==> config.mk <==
export PLATFORM = ihp-sg13g2
export DESIGN_NAME = blink_ctrl
export DESIGN_NICKNAME = d
export VERILOG_FILES = /design/src/rtl/blink_ctrl.sv
export SDC_FILE = /design/constraint.sdc
export NUM_CORES = 1
export LEC_CHECK = 0
export BUFFER_PORTS_ARGS = -buffer_cell sg13g2_buf_2
export CORE_ASPECT_RATIO = 2
export CORE_MARGIN = 17
export CORE_UTILIZATION = 54
export CTS_CLUSTER_SIZE = 7
export DETAILED_ROUTE_END_ITERATION = 8
export PLACE_DENSITY_LB_ADDON = 0.08
export REMOVE_ABC_BUFFERS = 1
export SKIP_LAST_GASP = 1
export SLEW_MARGIN = 20
export SYNTH_ARGS = -nofsm -noshare
export SYNTH_HDL_FRONTEND = slang
export SYNTH_SLANG_ARGS = --single-unit
==> constraint.sdc <==
create_clock -name CLK -period 1.2 [get_ports CLK]
set_input_delay 0.06 -clock CLK [delete_from_list [all_inputs] [get_ports CLK]]
set_output_delay 0.06 -clock CLK [all_outputs]
set_load 0.05 [all_outputs]
==> src/rtl/blink_ctrl.sv <==
// blink_ctrl: status LED mode controller and blink scheduler.
// Produces a single-cycle TICK enable from a prescaler, debounces MODEBTN,
// steps a 4-state mode FSM on each accepted press and drives LED1 with the
// blink pattern for the current mode.
// Optional build macro: BLINK_CTRL_AUTO_EN adds an inactivity counter that
// advances the mode after AUTO_TICKS ticks without a press.
module blink_ctrl #(
    parameter int SYS_CLK         = 100000000,
    parameter int TICK_HZ         = 8,
    parameter int DEBOUNCE_CYCLES = 2000000,
    parameter int AUTO_TICKS      = 80
) (
    input  logic       CLK,
    input  logic       RESETBTN,
    input  logic       MODEBTN,
    output logic       LED1,
    output logic [1:0] MODE,
    output logic       TICK
);

    localparam int DIV = SYS_CLK / TICK_HZ;
    localparam int PW  = $clog2(DIV);
    localparam int DW  = (DEBOUNCE_CYCLES > 1) ? $clog2(DEBOUNCE_CYCLES) : 1;

    localparam logic [PW-1:0] P_LAST  = PW'(DIV - 1);
    localparam logic [DW-1:0] DB_LAST = DW'(DEBOUNCE_CYCLES - 1);

    typedef enum logic [1:0] {
        M_OFF   = 2'b00,
        M_SLOW  = 2'b01,
        M_FAST  = 2'b10,
        M_PULSE = 2'b11
    } mode_t;

    // Reject parameter sets that make the prescaler or debounce meaningless.
    generate
        if (DIV < 2) begin : g_bad_div
            $error("blink_ctrl: SYS_CLK/TICK_HZ must be >= 2");
        end
        if (DEBOUNCE_CYCLES < 1) begin : g_bad_db
            $error("blink_ctrl: DEBOUNCE_CYCLES must be >= 1");
        end
        if (AUTO_TICKS < 1) begin : g_bad_auto
            $error("blink_ctrl: AUTO_TICKS must be >= 1");
        end
    endgenerate

    logic          sync1;
    logic          btn_s;
    logic          btn_d;
    logic [DW-1:0] dcnt;
    logic          press;

    mode_t         mode;
    logic [PW-1:0] pcnt;
    logic [2:0]    phase;
    logic          wrap;
    logic          advance;
    logic          led_next;

    // Two-flop synchronizer, debounce counter and registered press pulse.
    always_ff @(posedge CLK or posedge RESETBTN) begin
        if (RESETBTN) begin
            sync1 <= 1'b0;
            btn_s <= 1'b0;
            btn_d <= 1'b0;
            dcnt  <= '0;
            press <= 1'b0;
        end else begin
            sync1 <= MODEBTN;
            btn_s <= sync1;
            press <= 1'b0;
            if (btn_s == btn_d) begin
                dcnt <= '0;
            end else if (dcnt == DB_LAST) begin
                btn_d <= btn_s;
                dcnt  <= '0;
                press <= btn_s;
            end else begin
                dcnt <= dcnt + 1'b1;
            end
        end
    end

    assign wrap = (pcnt == P_LAST);

`ifdef BLINK_CTRL_AUTO_EN
    localparam int IW = (AUTO_TICKS > 1) ? $clog2(AUTO_TICKS) : 1;
    localparam logic [IW-1:0] I_LAST = IW'(AUTO_TICKS - 1);

    logic [IW-1:0] icnt;
    logic          auto_fire;

    assign auto_fire = wrap && (icnt == I_LAST);
    assign advance   = press | auto_fire;

    // Inactivity counter: counts ticks since the last mode advance.
    always_ff @(posedge CLK or posedge RESETBTN) begin
        if (RESETBTN) begin
            icnt <= '0;
        end else if (press || auto_fire) begin
            icnt <= '0;
        end else if (wrap) begin
            icnt <= icnt + 1'b1;
        end
    end
`else
    assign advance = press;
`endif

    // Blink pattern for the current mode and phase.
    always_comb begin
        led_next = 1'b0;
        case (mode)
            M_OFF:   led_next = 1'b0;
            M_SLOW:  led_next = phase[2];
            M_FAST:  led_next = phase[0];
            M_PULSE: led_next = (phase == 3'd0);
            default: led_next = 1'b0;
        endcase
    end

    // Mode FSM with prescaler, phase and registered TICK/LED1; an advance
    // overrides a coincident wrap so each mode starts at phase 0.
    always_ff @(posedge CLK or posedge RESETBTN) begin
        if (RESETBTN) begin
            mode  <= M_SLOW;
            pcnt  <= '0;
            phase <= 3'd0;
            TICK  <= 1'b0;
            LED1  <= 1'b0;
        end else begin
            LED1 <= led_next;
            if (advance) begin
                case (mode)
                    M_OFF:   mode <= M_SLOW;
                    M_SLOW:  mode <= M_FAST;
                    M_FAST:  mode <= M_PULSE;
                    M_PULSE: mode <= M_OFF;
                    default: mode <= M_SLOW;
                endcase
                pcnt  <= '0;
                phase <= 3'd0;
                TICK  <= 1'b0;
            end else begin
                TICK <= wrap;
                if (wrap) begin
                    pcnt  <= '0;
                    phase <= phase + 3'd1;
                end else begin
                    pcnt <= pcnt + 1'b1;
                end
            end
        end
    end

    assign MODE = mode;

endmodule

==> ihp-sg13g2_excerpts/config.mk <==
# From ihp-sg13g2/config.mk (excerpt)
# A value set with ?= is a default, which the design's own settings replace.
export DONT_USE_CELLS += \
sg13g2_lgcp_1 \
sg13g2_sighold \
sg13g2_slgcp_1 \
sg13g2_dfrbp_2
export MIN_ROUTING_LAYER    ?= Metal2
export MAX_ROUTING_LAYER    ?= Metal5
==> ihp-sg13g2_excerpts/tech.lef <==
# From ihp-sg13g2/lef/sg13g2_tech.lef (excerpt)
LAYER Metal2
  TYPE ROUTING ;
  DIRECTION VERTICAL ;
  PITCH 0.48 ;
  WIDTH 0.20 ;
END Metal2
LAYER Metal3
  TYPE ROUTING ;
  DIRECTION HORIZONTAL ;
  PITCH 0.42 ;
  WIDTH 0.20 ;
END Metal3
LAYER Metal4
  TYPE ROUTING ;
  DIRECTION VERTICAL ;
  PITCH 0.48 ;
  WIDTH 0.20 ;
END Metal4
LAYER Metal5
  TYPE ROUTING ;
  DIRECTION HORIZONTAL ;
  PITCH 0.42 ;
  WIDTH 0.20 ;
END Metal5
# From ihp-sg13g2/lef/sg13g2_stdcell.lef (excerpt)
SITE CoreSite
  CLASS CORE ;
  SIZE 0.48 BY 3.78 ;
END CoreSite
==> ihp-sg13g2_excerpts/setRC.tcl <==
# From ihp-sg13g2/setRC.tcl (excerpt)
# Resistance in kohm and capacitance in pF, per um of wire. Final timing uses extracted values instead.
set_layer_rc -layer Metal2 -resistance 2.53519E-03 -capacitance 1.69121E-04
set_layer_rc -layer Metal3 -resistance 1.54329E-03 -capacitance 1.82832E-04
set_layer_rc -layer Metal4 -resistance 6.31424E-04 -capacitance 1.66454E-04
set_layer_rc -layer Metal5 -resistance 6.84051E-04 -capacitance 8.57431E-05
set_wire_rc -signal -resistance 2.07259E-03 -capacitance 1.73072E-04
set_wire_rc -clock -resistance 2.48603E-03 -capacitance 1.44812E-04
==> ihp-sg13g2_excerpts/cells.lib <==
/* Parts of the Liberty data used for synthesis and timing (excerpt, values as in the source).
   Cells: for some kinds of gate, the type with the most total area after synthesis of run 1. Some
   cells of the worst setup path after synthesis of run 1 are included. Some of that path's arcs
   have their delay table, in full. Other cells, attributes and tables are omitted. */
/* ihp-sg13g2/lib/sg13g2_stdcell_typ_1p20V_25C.lib */
library (sg13g2_stdcell_typ_1p20V_25C) {
  delay_model : table_lookup;
  capacitive_load_unit (1,pf);
  leakage_power_unit : "1pW";
  time_unit : "1ns";
  voltage_unit : "1V";
  nom_temperature : 25;
  nom_voltage : 1.2;
  operating_conditions (sg13g2_stdcell_typ_1p20V_25C) {
    process : 1;
    temperature : 25;
    voltage : 1.2;
  }
  lu_table_template (TIMING_DELAY_7x7ds1) {
    variable_1 : input_net_transition;
    variable_2 : total_output_net_capacitance;
  }
  cell (sg13g2_and4_1) {
    area : 14.5152;
    cell_leakage_power : 151.909;
    pin (X) {
      direction : "output";
      function : "(A*B*C*D)";
    }
    pin (A) {
      direction : "input";
      capacitance : 0.00236977;
      rise_capacitance : 0.0023564;
      fall_capacitance : 0.00238314;
    }
    pin (B) {
      direction : "input";
      capacitance : 0.00249579;
      rise_capacitance : 0.00253026;
      fall_capacitance : 0.00246131;
    }
    pin (C) {
      direction : "input";
      capacitance : 0.00249119;
      rise_capacitance : 0.00253497;
      fall_capacitance : 0.00244741;
    }
    pin (D) {
      direction : "input";
      capacitance : 0.00249915;
      rise_capacitance : 0.00255237;
      fall_capacitance : 0.00244592;
    }
  }
  cell (sg13g2_buf_4) {
    area : 14.5152;
    pin (X) {
      direction : "output";
      function : "A";
      timing () {
        related_pin : "A";
        timing_sense : positive_unate;
        timing_type : combinational;
        cell_fall (TIMING_DELAY_7x7ds1) {
          index_1 ("0.0186, 0.0966, 0.174, 0.3294, 0.6408, 1.263, 2.5074");
          index_2 ("0.001, 0.0936, 0.156, 0.2592, 0.432, 0.72, 1.2");
          values ( \
            "0.0624446, 0.126646, 0.162059, 0.219971, 0.3164, 0.47678, 0.744084", \
            "0.0998451, 0.165055, 0.200625, 0.258456, 0.354944, 0.515315, 0.782426", \
            "0.124525, 0.191821, 0.227359, 0.285247, 0.381483, 0.541902, 0.809068", \
            "0.159644, 0.231784, 0.267445, 0.325087, 0.421314, 0.581694, 0.848629", \
            "0.206049, 0.287523, 0.324136, 0.381138, 0.476863, 0.636349, 0.903047", \
            "0.260422, 0.356317, 0.393672, 0.451581, 0.546171, 0.704788, 0.970741", \
            "0.316414, 0.433542, 0.476436, 0.536923, 0.632485, 0.792146, 1.05667" \
          );
        }
      }
    }
    pin (A) {
      direction : "input";
      capacitance : 0.00370215;
      rise_capacitance : 0.0038592;
      fall_capacitance : 0.00354511;
    }
  }
  cell (sg13g2_dfrbpq_1) {
    area : 48.9888;
    cell_leakage_power : 510.516;
    pin (Q) {
      direction : "output";
      function : "IQ";
      timing () {
        related_pin : "CLK";
        timing_sense : non_unate;
        timing_type : rising_edge;
        cell_rise (TIMING_DELAY_7x7ds1) {
          index_1 ("0.0186, 0.0966, 0.174, 0.3294, 0.6408, 1.263, 2.5074");
          index_2 ("0.001, 0.0234, 0.039, 0.0648, 0.108, 0.18, 0.3");
          values ( \
            "0.156312, 0.221556, 0.264872, 0.336742, 0.456284, 0.655461, 0.98727", \
            "0.193883, 0.259702, 0.303134, 0.374646, 0.494267, 0.693571, 1.02603", \
            "0.219552, 0.28525, 0.328671, 0.400172, 0.519756, 0.718981, 1.05283", \
            "0.258003, 0.323679, 0.367198, 0.438686, 0.558207, 0.75734, 1.0894", \
            "0.313349, 0.378983, 0.422406, 0.494019, 0.613563, 0.812697, 1.14462", \
            "0.389671, 0.455303, 0.498808, 0.570266, 0.689911, 0.889149, 1.22102", \
            "0.492522, 0.55849, 0.601935, 0.673454, 0.793027, 0.992345, 1.32417" \
          );
        }
      }
    }
    pin (CLK) {
      direction : "input";
      capacitance : 0.00276968;
      rise_capacitance : 0.00296935;
      fall_capacitance : 0.00253673;
    }
    pin (D) {
      direction : "input";
      capacitance : 0.00141962;
      rise_capacitance : 0.00140953;
      fall_capacitance : 0.00142972;
    }
    pin (RESET_B) {
      direction : "input";
      capacitance : 0.00508666;
      rise_capacitance : 0.00509659;
      fall_capacitance : 0.00507838;
    }
    ff (IQ,IQN) {
      clear : "RESET_B'";
      clocked_on : "CLK";
      next_state : "D";
    }
  }
  cell (sg13g2_nand2_1) {
    area : 7.2576;
    cell_leakage_power : 81.2456;
    pin (Y) {
      direction : "output";
      function : "!(A*B)";
    }
    pin (A) {
      direction : "input";
      capacitance : 0.00288593;
      rise_capacitance : 0.00292764;
      fall_capacitance : 0.00284422;
    }
    pin (B) {
      direction : "input";
      capacitance : 0.00297812;
      rise_capacitance : 0.00309603;
      fall_capacitance : 0.0028602;
    }
  }
  cell (sg13g2_nor2_1) {
    area : 7.2576;
    cell_leakage_power : 82.9235;
    pin (Y) {
      direction : "output";
      function : "!(A+B)";
    }
    pin (A) {
      direction : "input";
      capacitance : 0.00304068;
      rise_capacitance : 0.00301218;
      fall_capacitance : 0.00306918;
    }
    pin (B) {
      direction : "input";
      capacitance : 0.00291906;
      rise_capacitance : 0.00299277;
      fall_capacitance : 0.00284534;
    }
  }
  cell (sg13g2_or4_1) {
    area : 14.5152;
    pin (X) {
      direction : "output";
      function : "(A+B+C+D)";
      timing () {
        related_pin : "C";
        timing_sense : positive_unate;
        timing_type : combinational;
        cell_fall (TIMING_DELAY_7x7ds1) {
          index_1 ("0.0186, 0.0966, 0.174, 0.3294, 0.6408, 1.263, 2.5074");
          index_2 ("0.001, 0.0234, 0.039, 0.0648, 0.108, 0.18, 0.3");
          values ( \
            "0.166238, 0.252877, 0.294672, 0.356589, 0.454799, 0.615515, 0.882243", \
            "0.191865, 0.279143, 0.320768, 0.382448, 0.481033, 0.642073, 0.908289", \
            "0.213231, 0.301363, 0.343039, 0.405562, 0.50387, 0.664672, 0.931329", \
            "0.247228, 0.338341, 0.380683, 0.443769, 0.542969, 0.704174, 0.971078", \
            "0.297217, 0.393971, 0.437515, 0.501449, 0.600507, 0.762731, 1.03029", \
            "0.365647, 0.474943, 0.520786, 0.586176, 0.686071, 0.84759, 1.11574", \
            "0.463388, 0.592386, 0.643482, 0.712625, 0.816076, 0.978397, 1.24595" \
          );
        }
      }
    }
    pin (A) {
      direction : "input";
      capacitance : 0.00258785;
      rise_capacitance : 0.00260102;
      fall_capacitance : 0.00257468;
    }
    pin (B) {
      direction : "input";
      capacitance : 0.00249715;
      rise_capacitance : 0.00253225;
      fall_capacitance : 0.00246206;
    }
    pin (C) {
      direction : "input";
      capacitance : 0.00246439;
      rise_capacitance : 0.00251537;
      fall_capacitance : 0.00241342;
    }
    pin (D) {
      direction : "input";
      capacitance : 0.00238229;
      rise_capacitance : 0.00248657;
      fall_capacitance : 0.00227801;
    }
  }
  cell (sg13g2_xnor2_1) {
    area : 14.5152;
    cell_leakage_power : 194.767;
    pin (Y) {
      direction : "output";
      function : "!(A^B)";
    }
    pin (A) {
      direction : "input";
      capacitance : 0.00562179;
      rise_capacitance : 0.00565498;
      fall_capacitance : 0.0055886;
    }
    pin (B) {
      direction : "input";
      capacitance : 0.00508831;
      rise_capacitance : 0.00510961;
      fall_capacitance : 0.00506701;
    }
  }
}
== Cells and area after synthesis of run 1, for the excerpt's cell types ==
{| class="wikitable"
|+ Instances and area
! cell type !! count !! area (µm²)
|-
| dfrbpq_1 || 56 || 2743.4
|-
| xnor2_1 || 27 || 391.9
|-
| nor2_1 || 53 || 384.7
|-
| and4_1 || 8 || 116.1
|-
| nand2_1 || 16 || 116.1
|-
| buf_4 || 1 || 14.5
|-
| or4_1 || 1 || 14.5
|-
| other types (22) || 99 || 1056.0
|-
| total || 261 || 4837.2
|}

== Worst setup path after synthesis of run 1, arc by arc ==
Ideal clock, no wire load.

* Path kind: reg2reg
* Clock arrival at the launching flip-flop: 0.0000 ns

{| class="wikitable"
|+ Arc by arc
! cell type !! timing arc !! transitions !! input transition (ns) !! output load (pF) !! cell delay (ns)
|-
| dfrbpq_1 || CLK->Q || rise->rise || 0.0000 || 0.0172 || 0.1945
|-
| nand4_1 || C->Y || rise->fall || 0.0794 || 0.0140 || 0.2048
|-
| or4_1 || C->X || fall->fall || 0.1900 || 0.0036 || 0.2268
|-
| buf_4 || A->X || fall->fall || 0.0457 || 0.0226 || 0.0905
|-
| nor3_2 || C->Y || fall->rise || 0.0329 || 0.0078 || 0.0816
|-
| nor2b_2 || B_N->Y || rise->rise || 0.1043 || 0.0051 || 0.1312
|-
| mux2_1 || S->X || rise->fall || 0.0541 || 0.0014 || 0.1551
|}

* Arrival: 1.0845 ns
* Data required time: 1.0782 ns
* Setup slack: -0.0063 ns

==> results of run 1 <==
[metal layers]
layer | up-vias | track usage [%] | part of all wire, %
Metal1 | 1063 | - | -
Metal3 | 33 | 7.353 | 32
Metal2 | 876 | 20.28 | 66
Metal4 | 0 | 0 | 2.2
Metal5 | - | 0 | 0
[sequential cells by signal, indices dropped and copies added, names as in the netlist]
register,flops
dcnt,21
btn_d,1
LED1,1
phase,3
advance,1
MODE,2
pcnt,24
btn_s,1
sync1,1
TICK,1
[layout by cell type, fill, tap and decap left out, types with 11 or more instances in the layout]
cell type	n
buf_1	55
nand2_1	15
inv_1	11
nor2_1	53
xor2_1	19
buf_2	14
buf_4	12
dfrbpq_1	52
xnor2_1	27
[through the flow]
stage	setup TNS [ns]	cells	worst slack, ns
2_1_floorplan	-2.771	252	-0.04926
3_3_place_gp	0	316	0.0008273
3_5_place_dp	-0.0003617	316	-0.0003617
4_1_cts	-0.009817	326	-0.009817
5_1_grt	-0.2155	334	-0.05665
6_report	0	334	0.04753
[timing repair]
action	CTS	global route
pin swaps	3	7
setup buffers	0	8
hold endpoints to repair	1	0
gates resized for setup	1	10
hold buffers	1	0
endpoints found under the setup margin	10	21
cloned	0	0
[path summary, 6_finish.rpt]
check                      startpoint       end  slack [ns]
max                           dcnt[9]  dcnt[19]        0.05
min                          RESETBTN   pcnt[8]        0.16
max reg2reg                   dcnt[9]  dcnt[19]        0.05
min reg2reg                     sync1     btn_s        0.20
max in group asynchronous    RESETBTN  pcnt[12]        0.65
min in group CLK                sync1     btn_s        0.20
[power by group]
group / switching, mW / internal [mW]
logic: 0.0400 / 0.0185
registers: 0.00292 / 2.51
clock network: 0.356 / 0.276
total: 0.399 / 2.81
[worst register-to-register path: cells and delay by family, from the launching register on]
| kind | cells | stage delay, ns |
|---|---|---|
| xor+xnor | 1 | 0.12 |
| simple gates | 4 | 0.70 |
| flops | 1 | 0.22 |
[layout make-up]
cell class / instances / area (sq um)
timing repair buffer: 73 / 586.1
clock buffer: 9 / 130.6
fill: 441 / 3005
inverter: 11 / 59.88
multi-input combinational: 185 / 1981
sequential: 56 / 2751
[cells by family (layout without fill, tap and decap cells)]
family | count (synthesis) | count (layout) | share of synthesized area (%)
xor gates and xnor gates | 46 | 46 | 13.80
and+or+nand+nor | 131 | 131 | 24.68
buffers and inverters | 20 | 93 | 2.851
DFF | 56 | 56 | 56.71
muxes | 2 | 2 | 0.7502
AOI/OAI and AO/OA | 6 | 6 | 1.200
==> flow_summary.toml, run 1 <==
[timing]
drv_slew = 0
timing.hold.ws_ns = 0.1621
max_freq_ghz = 0.8677
slew_headroom_pct = 90.93
clock_skew_ns = 0.004248
worst_pin_slew_ns = 0.2273
rsz0062_at_grt = "true"
setup_violations = 0
hold_viol_final = 0
fin_crit_ns = 1.152
drv_fanout = 0
finalCritPeriodShare_pct = 96.04

[global_routing]
grt_max_degree = 9
antenna_found_initial = 0
grt_pass1_wl_um = 12000
grt_usage_pct = 6.428
overflow = 0
first_global_vias = 1958

[synth]
syn_avg_cell_area_sq_um = 18.53
ys_ff_latch = 56
post-synth-top-area-cell = "dfrbpq_1"
yosysWarnings = 1
synth_flop_cell = "dfrbpq_1"
netlist_area_sq_um = 4837
synthMostInstantiatedCell = "dfrbpq_1"
postSynthCellCount = 261
yosysSeqAreaShare_pct = 56.71
yosys-top-cells-count = "dfrbpq_1 (56), nor2_1 (53), xnor2_1 (27)"
synthTopCellsByArea = "dfrbpq_1 (57%), xnor2_1 (8.1%), nor2_1 (8.0%)"
synth_top_area_share_pct = 56.71
synth.distinct_cells = 29

[floorplan]
taps = 0
die_w_um = 100.9
die_area_sq_um = 16940
core_sq_um = 8513
initial_core_util_pct = 56.82
io-pin-count = 7
row_count = 34
die_h_um = 167.9

[worst_setup_path]
cp.arrival_ns = 1.26
worst_path_most_repeated_cell = "and4_1"
r2r_cells = 5
cp_slowest_stage_delay_ns = 0.26
critical_path_buf_inv_count = 0
cp_slowest_cell = "and4_1"
endpoint_kind = "flip-flop"
crit_chain = "and4_1 -> and4_1 -> nand4_1 -> xor2_1 -> nor2_1"
cp-start-kind = "flip-flop"
cp_data_required_time_ns = 1.31
cp_top_family = "simple AND/OR/NAND/NOR gates"
cp_num_cells = 5
worstSetupPathType = "reg -> reg"
critPathMaxFanout = 6

[placement]
dpl-instance-area_sq_um = 5258
io_buffers = 6
dp_hpwl_um = 5376
place_congestion = 0.4375

[cts]
htreeDepth = 3
root_buffer = "buf_4"
numCtsBuffers = 9
clk_pin_slew_ns = 0.05
worstSkewPairLatency_ns = 0.23
clkSinkCount = 56
clk_path_buf_depth = 2
tritoncts = "built"

[layout]
layout-drive-gt1-share_pct = 11.68
final_area_sq_um = 5509
area_growth_pct = 13.88
utilization_pct = 64.71
diodes = 0
final_nets = 339

[drt]
ant_nets = 0
drcViolationCount = 0
vias = 1972
vias_per_cell = 5.904
wl_metal2_um = 4711
drtIter0Drc = 77
drt_first_pass_iters = 4
routed_wl_um = 7127
drt-wirelength-per-cell_um = 21.34
route.metal4.wl_um = 159
metal3_wirelength_um = 2257

[outcome]
status = "completed"

[flow_run]
max-cap-violations = 0

[pwr]
peakVddDrop_uv = 4699
power_mw = 3.206
p_leak_nw = 207.7
power.density_nw_per_um2 = 581.9

[hold_path]
hold_path.class = "in -> async"
Note: power is estimated with default switching activity, not from simulation.
==> inputs of run 2 (changes only) <==
--- a/config.mk
+++ b/config.mk
@@ -11,7 +11,7 @@
 export CORE_UTILIZATION = 54
 export CTS_CLUSTER_SIZE = 7
 export DETAILED_ROUTE_END_ITERATION = 8
-export PLACE_DENSITY_LB_ADDON = 0.08
+export PLACE_DENSITY = 0.81
 export REMOVE_ABC_BUFFERS = 1
 export SKIP_LAST_GASP = 1
 export SLEW_MARGIN = 20
==> flow_summary.toml, run 2 (synthesis gave the netlist of run 1 again) <==
[timing]
max_freq_ghz = 0.8430
setup_slack_ns = 0.01372
setup_violations = 0
slew_headroom_pct = 91.53
finalCritPeriodShare_pct = 98.86
rsz0062_at_grt = "true"
worst_pin_slew_ns = 0.2124
hold_viol_final = 0
fin_crit_ns = 1.186
clock_skew_ns = 0.008845
drv_fanout = 0
drv_slew = 0

[drt]
drt_first_pass_iters = 4
ant_nets = 0
vias = 1914
drcViolationCount = 0
routed_wl_um = 6753
drt-wirelength-per-cell_um = 20.91
drtIter0Drc = 77
vias_per_cell = 5.926

[layout]
largest_reg_flops = 24
area_growth_pct = 12.27
layout_common_cells = "dfrbpq_1 (55), nor2_1 (53), buf_1 (41)"
final_nets = 328
reg.largest.list = "pcnt x24, dcnt x21, phase x3"
multi_input_area_sq_um = 1965
diodes = 0
finalNonFillerCells = 323
largest-register = "pcnt"
final_common_cell = "dfrbpq_1"
final_area_sq_um = 5431
seqCellArea_sq_um = 2745
nFillCells = 436
layout-drive-gt1-share_pct = 11.76

[placement]
post-place-ws_ns = -0.006161
dp_hpwl_um = 5189
place_congestion = 0.4518
io_buffers = 6
placed_cells = 306
dpl-instance-area_sq_um = 5204

[hold_path]
whs_path_depth = 0
hold_path.class = "reg -> reg"
hold_end = "btn_s"
hold_start = "sync1"

[global_routing]
grt_max_degree = 9
grt_usage_pct = 6.124
first_global_vias = 1896
grt_pass1_wl_um = 11530
antenna_found_initial = 0
overflow = 0

[floorplan]
die_w_um = 100.9
core_sq_um = 8513
row_count = 34
io-pin-count = 7
die_h_um = 167.9
die_area_sq_um = 16940
taps = 0
initial_core_util_pct = 56.82

[pwr]
p_leak_nw = 212.8
peakVddDrop_uv = 8917
p_seq_share_pct = 78.1
switching_share_pct = 12.74
p_int_mw = 2.807
pwr-share-clk_pct = 20.1
p_sw_mw = 0.4099
power.density_nw_per_um2 = 592.5
comb_power_share_pct = 1.8
power_mw = 3.217

[flow_run]
max-cap-violations = 0

[cts]
clk_path_buf_depth = 2
numCtsBuffers = 9
clkSinkCount = 56
worstSkewPairLatency_ns = 0.23
root_buffer = "buf_4"
clk_pin_slew_ns = 0.05
tritoncts = "built"
htreeDepth = 3

[worst_setup_path]
worstSetupPathType = "reg -> reg"
r2r_cells = 6
endpoint_kind = "flip-flop"
critical_path_buf_inv_count = 1
critPathMaxFanout = 5
r2r_end = "pcnt[23]"
cp_slowest_stage_delay_ns = 0.22
crit_chain = "nand3_1 -> buf_1 -> or4_1 -> nor4_1 -> xnor2_1 -> nor2_1"
cp_data_required_time_ns = 1.32
cp_top_family = "simple AND/OR/NAND/NOR gates"
reg2reg_slack_ns = 0.01
cp_slowest_cell = "nor4_1"
timing.rr.start = "pcnt[0]"
cp.arrival_ns = 1.30
cp-start-kind = "flip-flop"
startpoint = "pcnt[0]"

[outcome]
status = "completed"
[run 2: changes by cell type in the layout (fill, tap and decap cells not counted), moves of 2 or more]
| cell | delta |
|---|---|
| buf_1 | -14 |
| buf_4 | -2 |
| dfrbpq_1 | +3 |
| dfrbpq_2 | -3 |
| buf_8 | +2 |
| buf_2 | +3 |
[run 2: power by group through the flow]
stage               Sequential, mW  Combinational (mW)  Clock [mW]
finish                        2.51              0.0589       0.645
global route                  2.51              0.0668       0.729
CTS                           2.51              0.0601       0.669
detailed placement            2.55              0.0580           0
global placement              2.55              0.0566           0
floorplan                     2.55              0.0295           0
[run 2: stage by stage]
stage | util (%) | hold slack [ns] | TNS [ns]
floorplan | - | 0.09223 | -2.771
global placement | 61.13 | 0.1520 | 0
detailed placement | 61.13 | 0.1531 | -0.01459
finish | 63.79 | 0.1896 | 0
CTS | 62.96 | 0.1886 | 0
global route | 63.79 | 0.1921 | -0.5284
[run 2: worst max-delay path by stage]
stage	to	slack (ns)	cells past startpoint
4_1_cts	dcnt[13]	0.001	5
6_report	pcnt[23]	0.01	6
2_1_floorplan	LED1	-0.05	1
3_3_place_gp	pcnt[21]	0.02	6
3_5_place_dp	pcnt[20]	-0.006	6
5_1_grt	pcnt[13]	-0.05	6
[run 2: routing by layer]
metal,wire length [um],share of wire [%],global-route usage (%)
Metal5,0,0,0
Metal4,221,3.3,0
Metal3,2190,32,6.873
Metal2,4341,64,19.50
[run 2: final cells by class]
class	instances	share of cell area [%]
multi-input combinational	185	36.18
inverter	11	1.103
sequential	56	50.55
clock buffer	9	2.406
timing repair buffer	62	9.756
[run 2: timing repair]
item,CTS,global route
setup buffers,1,6
endpoints found under the hold margin,1,0
hold buffers,1,0
resized for setup,0,10
pin swaps,1,10
setup endpoints to repair,10,24
==> inputs of run 3 (changes only) <==
--- a/config.mk
+++ b/config.mk
@@ -13,6 +13,7 @@
 export DETAILED_ROUTE_END_ITERATION = 8
 export PLACE_DENSITY = 0.81
 export REMOVE_ABC_BUFFERS = 1
+export SETUP_SLACK_MARGIN = 0.3
 export SKIP_LAST_GASP = 1
 export SLEW_MARGIN = 20
 export SYNTH_ARGS = -nofsm -noshare
==> flow_summary.toml, run 3 (synthesis gave the netlist of run 1 again) <==
[outcome]
status = "completed"

[layout]
diodes = 0
nFillCells = 423
final_common_cell = "buf_1"
final_area_sq_um = 5723
final_nets = 345
reg.largest.list = "pcnt x24, dcnt x21, phase x3"
layout-drive-gt1-share_pct = 21.76
largest-register = "pcnt"
largest_reg_flops = 24
layout_common_cells = "buf_1 (49), dfrbpq_1 (47), nor2_1 (47)"
area_growth_pct = 18.30

[cts]
root_buffer = "buf_4"
htreeDepth = 3
clk_pin_slew_ns = 0.05
numCtsBuffers = 9
clkSinkCount = 56
worstSkewPairLatency_ns = 0.24
clk_path_buf_depth = 2
tritoncts = "built"

[timing]
drv_fanout = 0
setup_slack_ns = 0.01891
slew_headroom_pct = 91.82
rsz0062_at_grt = "true"
finalSetupTns_ns = 0
fin_crit_ns = 1.181
hold_viol_final = 0
max_freq_ghz = 0.8467
setup_violations = 0
worst_pin_slew_ns = 0.2050
clock_skew_ns = 0.009124
timing.hold.ws_ns = 0.1859
drv_slew = 0
finalCritPeriodShare_pct = 98.42

[worst_setup_path]
cp_data_required_time_ns = 1.32
critPathMaxFanout = 2
cp-start-kind = "flip-flop"
r2r_cells = 7
worst_path_most_repeated_cell = "nand4_1"
crit_chain = "nand4_1 -> buf_2 -> buf_1 -> nor4_2 -> nand4_1 -> xor2_1 -> nor2_1"
endpoint_kind = "flip-flop"
cp_slowest_stage_delay_ns = 0.19
r2r_end = "pcnt[16]"
reg2reg_slack_ns = 0.02
cp_slowest_cell = "dfrbpq_1"
cp.arrival_ns = 1.31
critical_path_buf_inv_count = 2
worstSetupPathType = "reg -> reg"
timing.rr.start = "pcnt[6]"
cp_top_family = "simple AND/OR/NAND/NOR gates"

[placement]
dp_hpwl_um = 5189
dpl-instance-area_sq_um = 5204
post-place-ws_ns = -0.006161
place_congestion = 0.4518
io_buffers = 6

[drt]
drtIter0Drc = 96
drt_first_pass_iters = 4
routed_wl_um = 7348
drt-wirelength-per-cell_um = 21.61
vias_per_cell = 5.900
ant_nets = 0
drcViolationCount = 0
vias = 2006

[floorplan]
core_sq_um = 8513
io-pin-count = 7
row_count = 34
taps = 0
die_area_sq_um = 16940
initial_core_util_pct = 56.82
die_h_um = 167.9
die_w_um = 100.9

[global_routing]
grt_pass1_wl_um = 12020
grt_max_degree = 9
first_global_vias = 1953
grt_usage_pct = 6.398
overflow = 0
antenna_found_initial = 0

[pwr]
power.density_nw_per_um2 = 564.7
power_mw = 3.232
peakVddDrop_uv = 5536
p_leak_nw = 198.5

[hold_path]
hold_path.class = "in -> async"

[flow_run]
max-cap-violations = 0
run 3: cell count changes in the layout (fill, tap and decap cells not counted), sizes merged:
cell  change
buf      +17
run 3: final cells by class:
| class | instances | area, sq um | area share [%] |
|---|---|---|---|
| Multi-Input combinational cell | 185 | 2074 | 36.24 |
| Clock buffer | 9 | 130.6 | 2.283 |
| Sequential cell | 56 | 2760 | 48.22 |
| Inverter | 11 | 59.88 | 1.046 |
| Timing Repair Buffer | 79 | 698.5 | 12.21 |
run 3: worst max path at each step:
stage	end	slack [ns]	cells past startpoint	from
floorplan	LED1	-0.05	1	RESETBTN
global placement	pcnt[21]	0.02	6	pcnt[19]
detailed placement	pcnt[20]	-0.006	6	pcnt[13]
CTS	pcnt[13]	0.07	6	pcnt[0]
global route	pcnt[16]	-0.05	7	pcnt[6]
finish	pcnt[16]	0.02	7	pcnt[6]
run 3: per-stage QoR:
step,instances,utilization (%)
6_report,340,67.22
4_1_cts,330,65.41
3_3_place_gp,306,61.13
5_1_grt,340,67.22
3_5_place_dp,306,61.13
2_1_floorplan,252,-
run 3: where the power goes:
group	total, mW	switching [mW]	internal (mW)
clock network	0.653	0.376	0.277
logic	0.0642	0.0403	0.0239
registers	2.51	0.00327	2.51
run 3: repair_timing:
item / CTS / global route
setup endpoints to repair: 42 / 46
gates resized for setup: 29 / 19
pin swaps: 24 / 16
gates cloned: 0 / 0
hold endpoints to repair: 1 / 0
setup buffers: 14 / 10
hold buffers: 1 / 0
run 3: metal layers:
metal | wire length [um] | global-route usage, % | vias to the layer above
Metal3 | 2283 | 6.998 | 39
Metal2 | 4876 | 20.62 | 892
Metal4 | 188 | 0 | 0
Metal5 | 0 | 0 | -
Metal1 | - | - | 1075
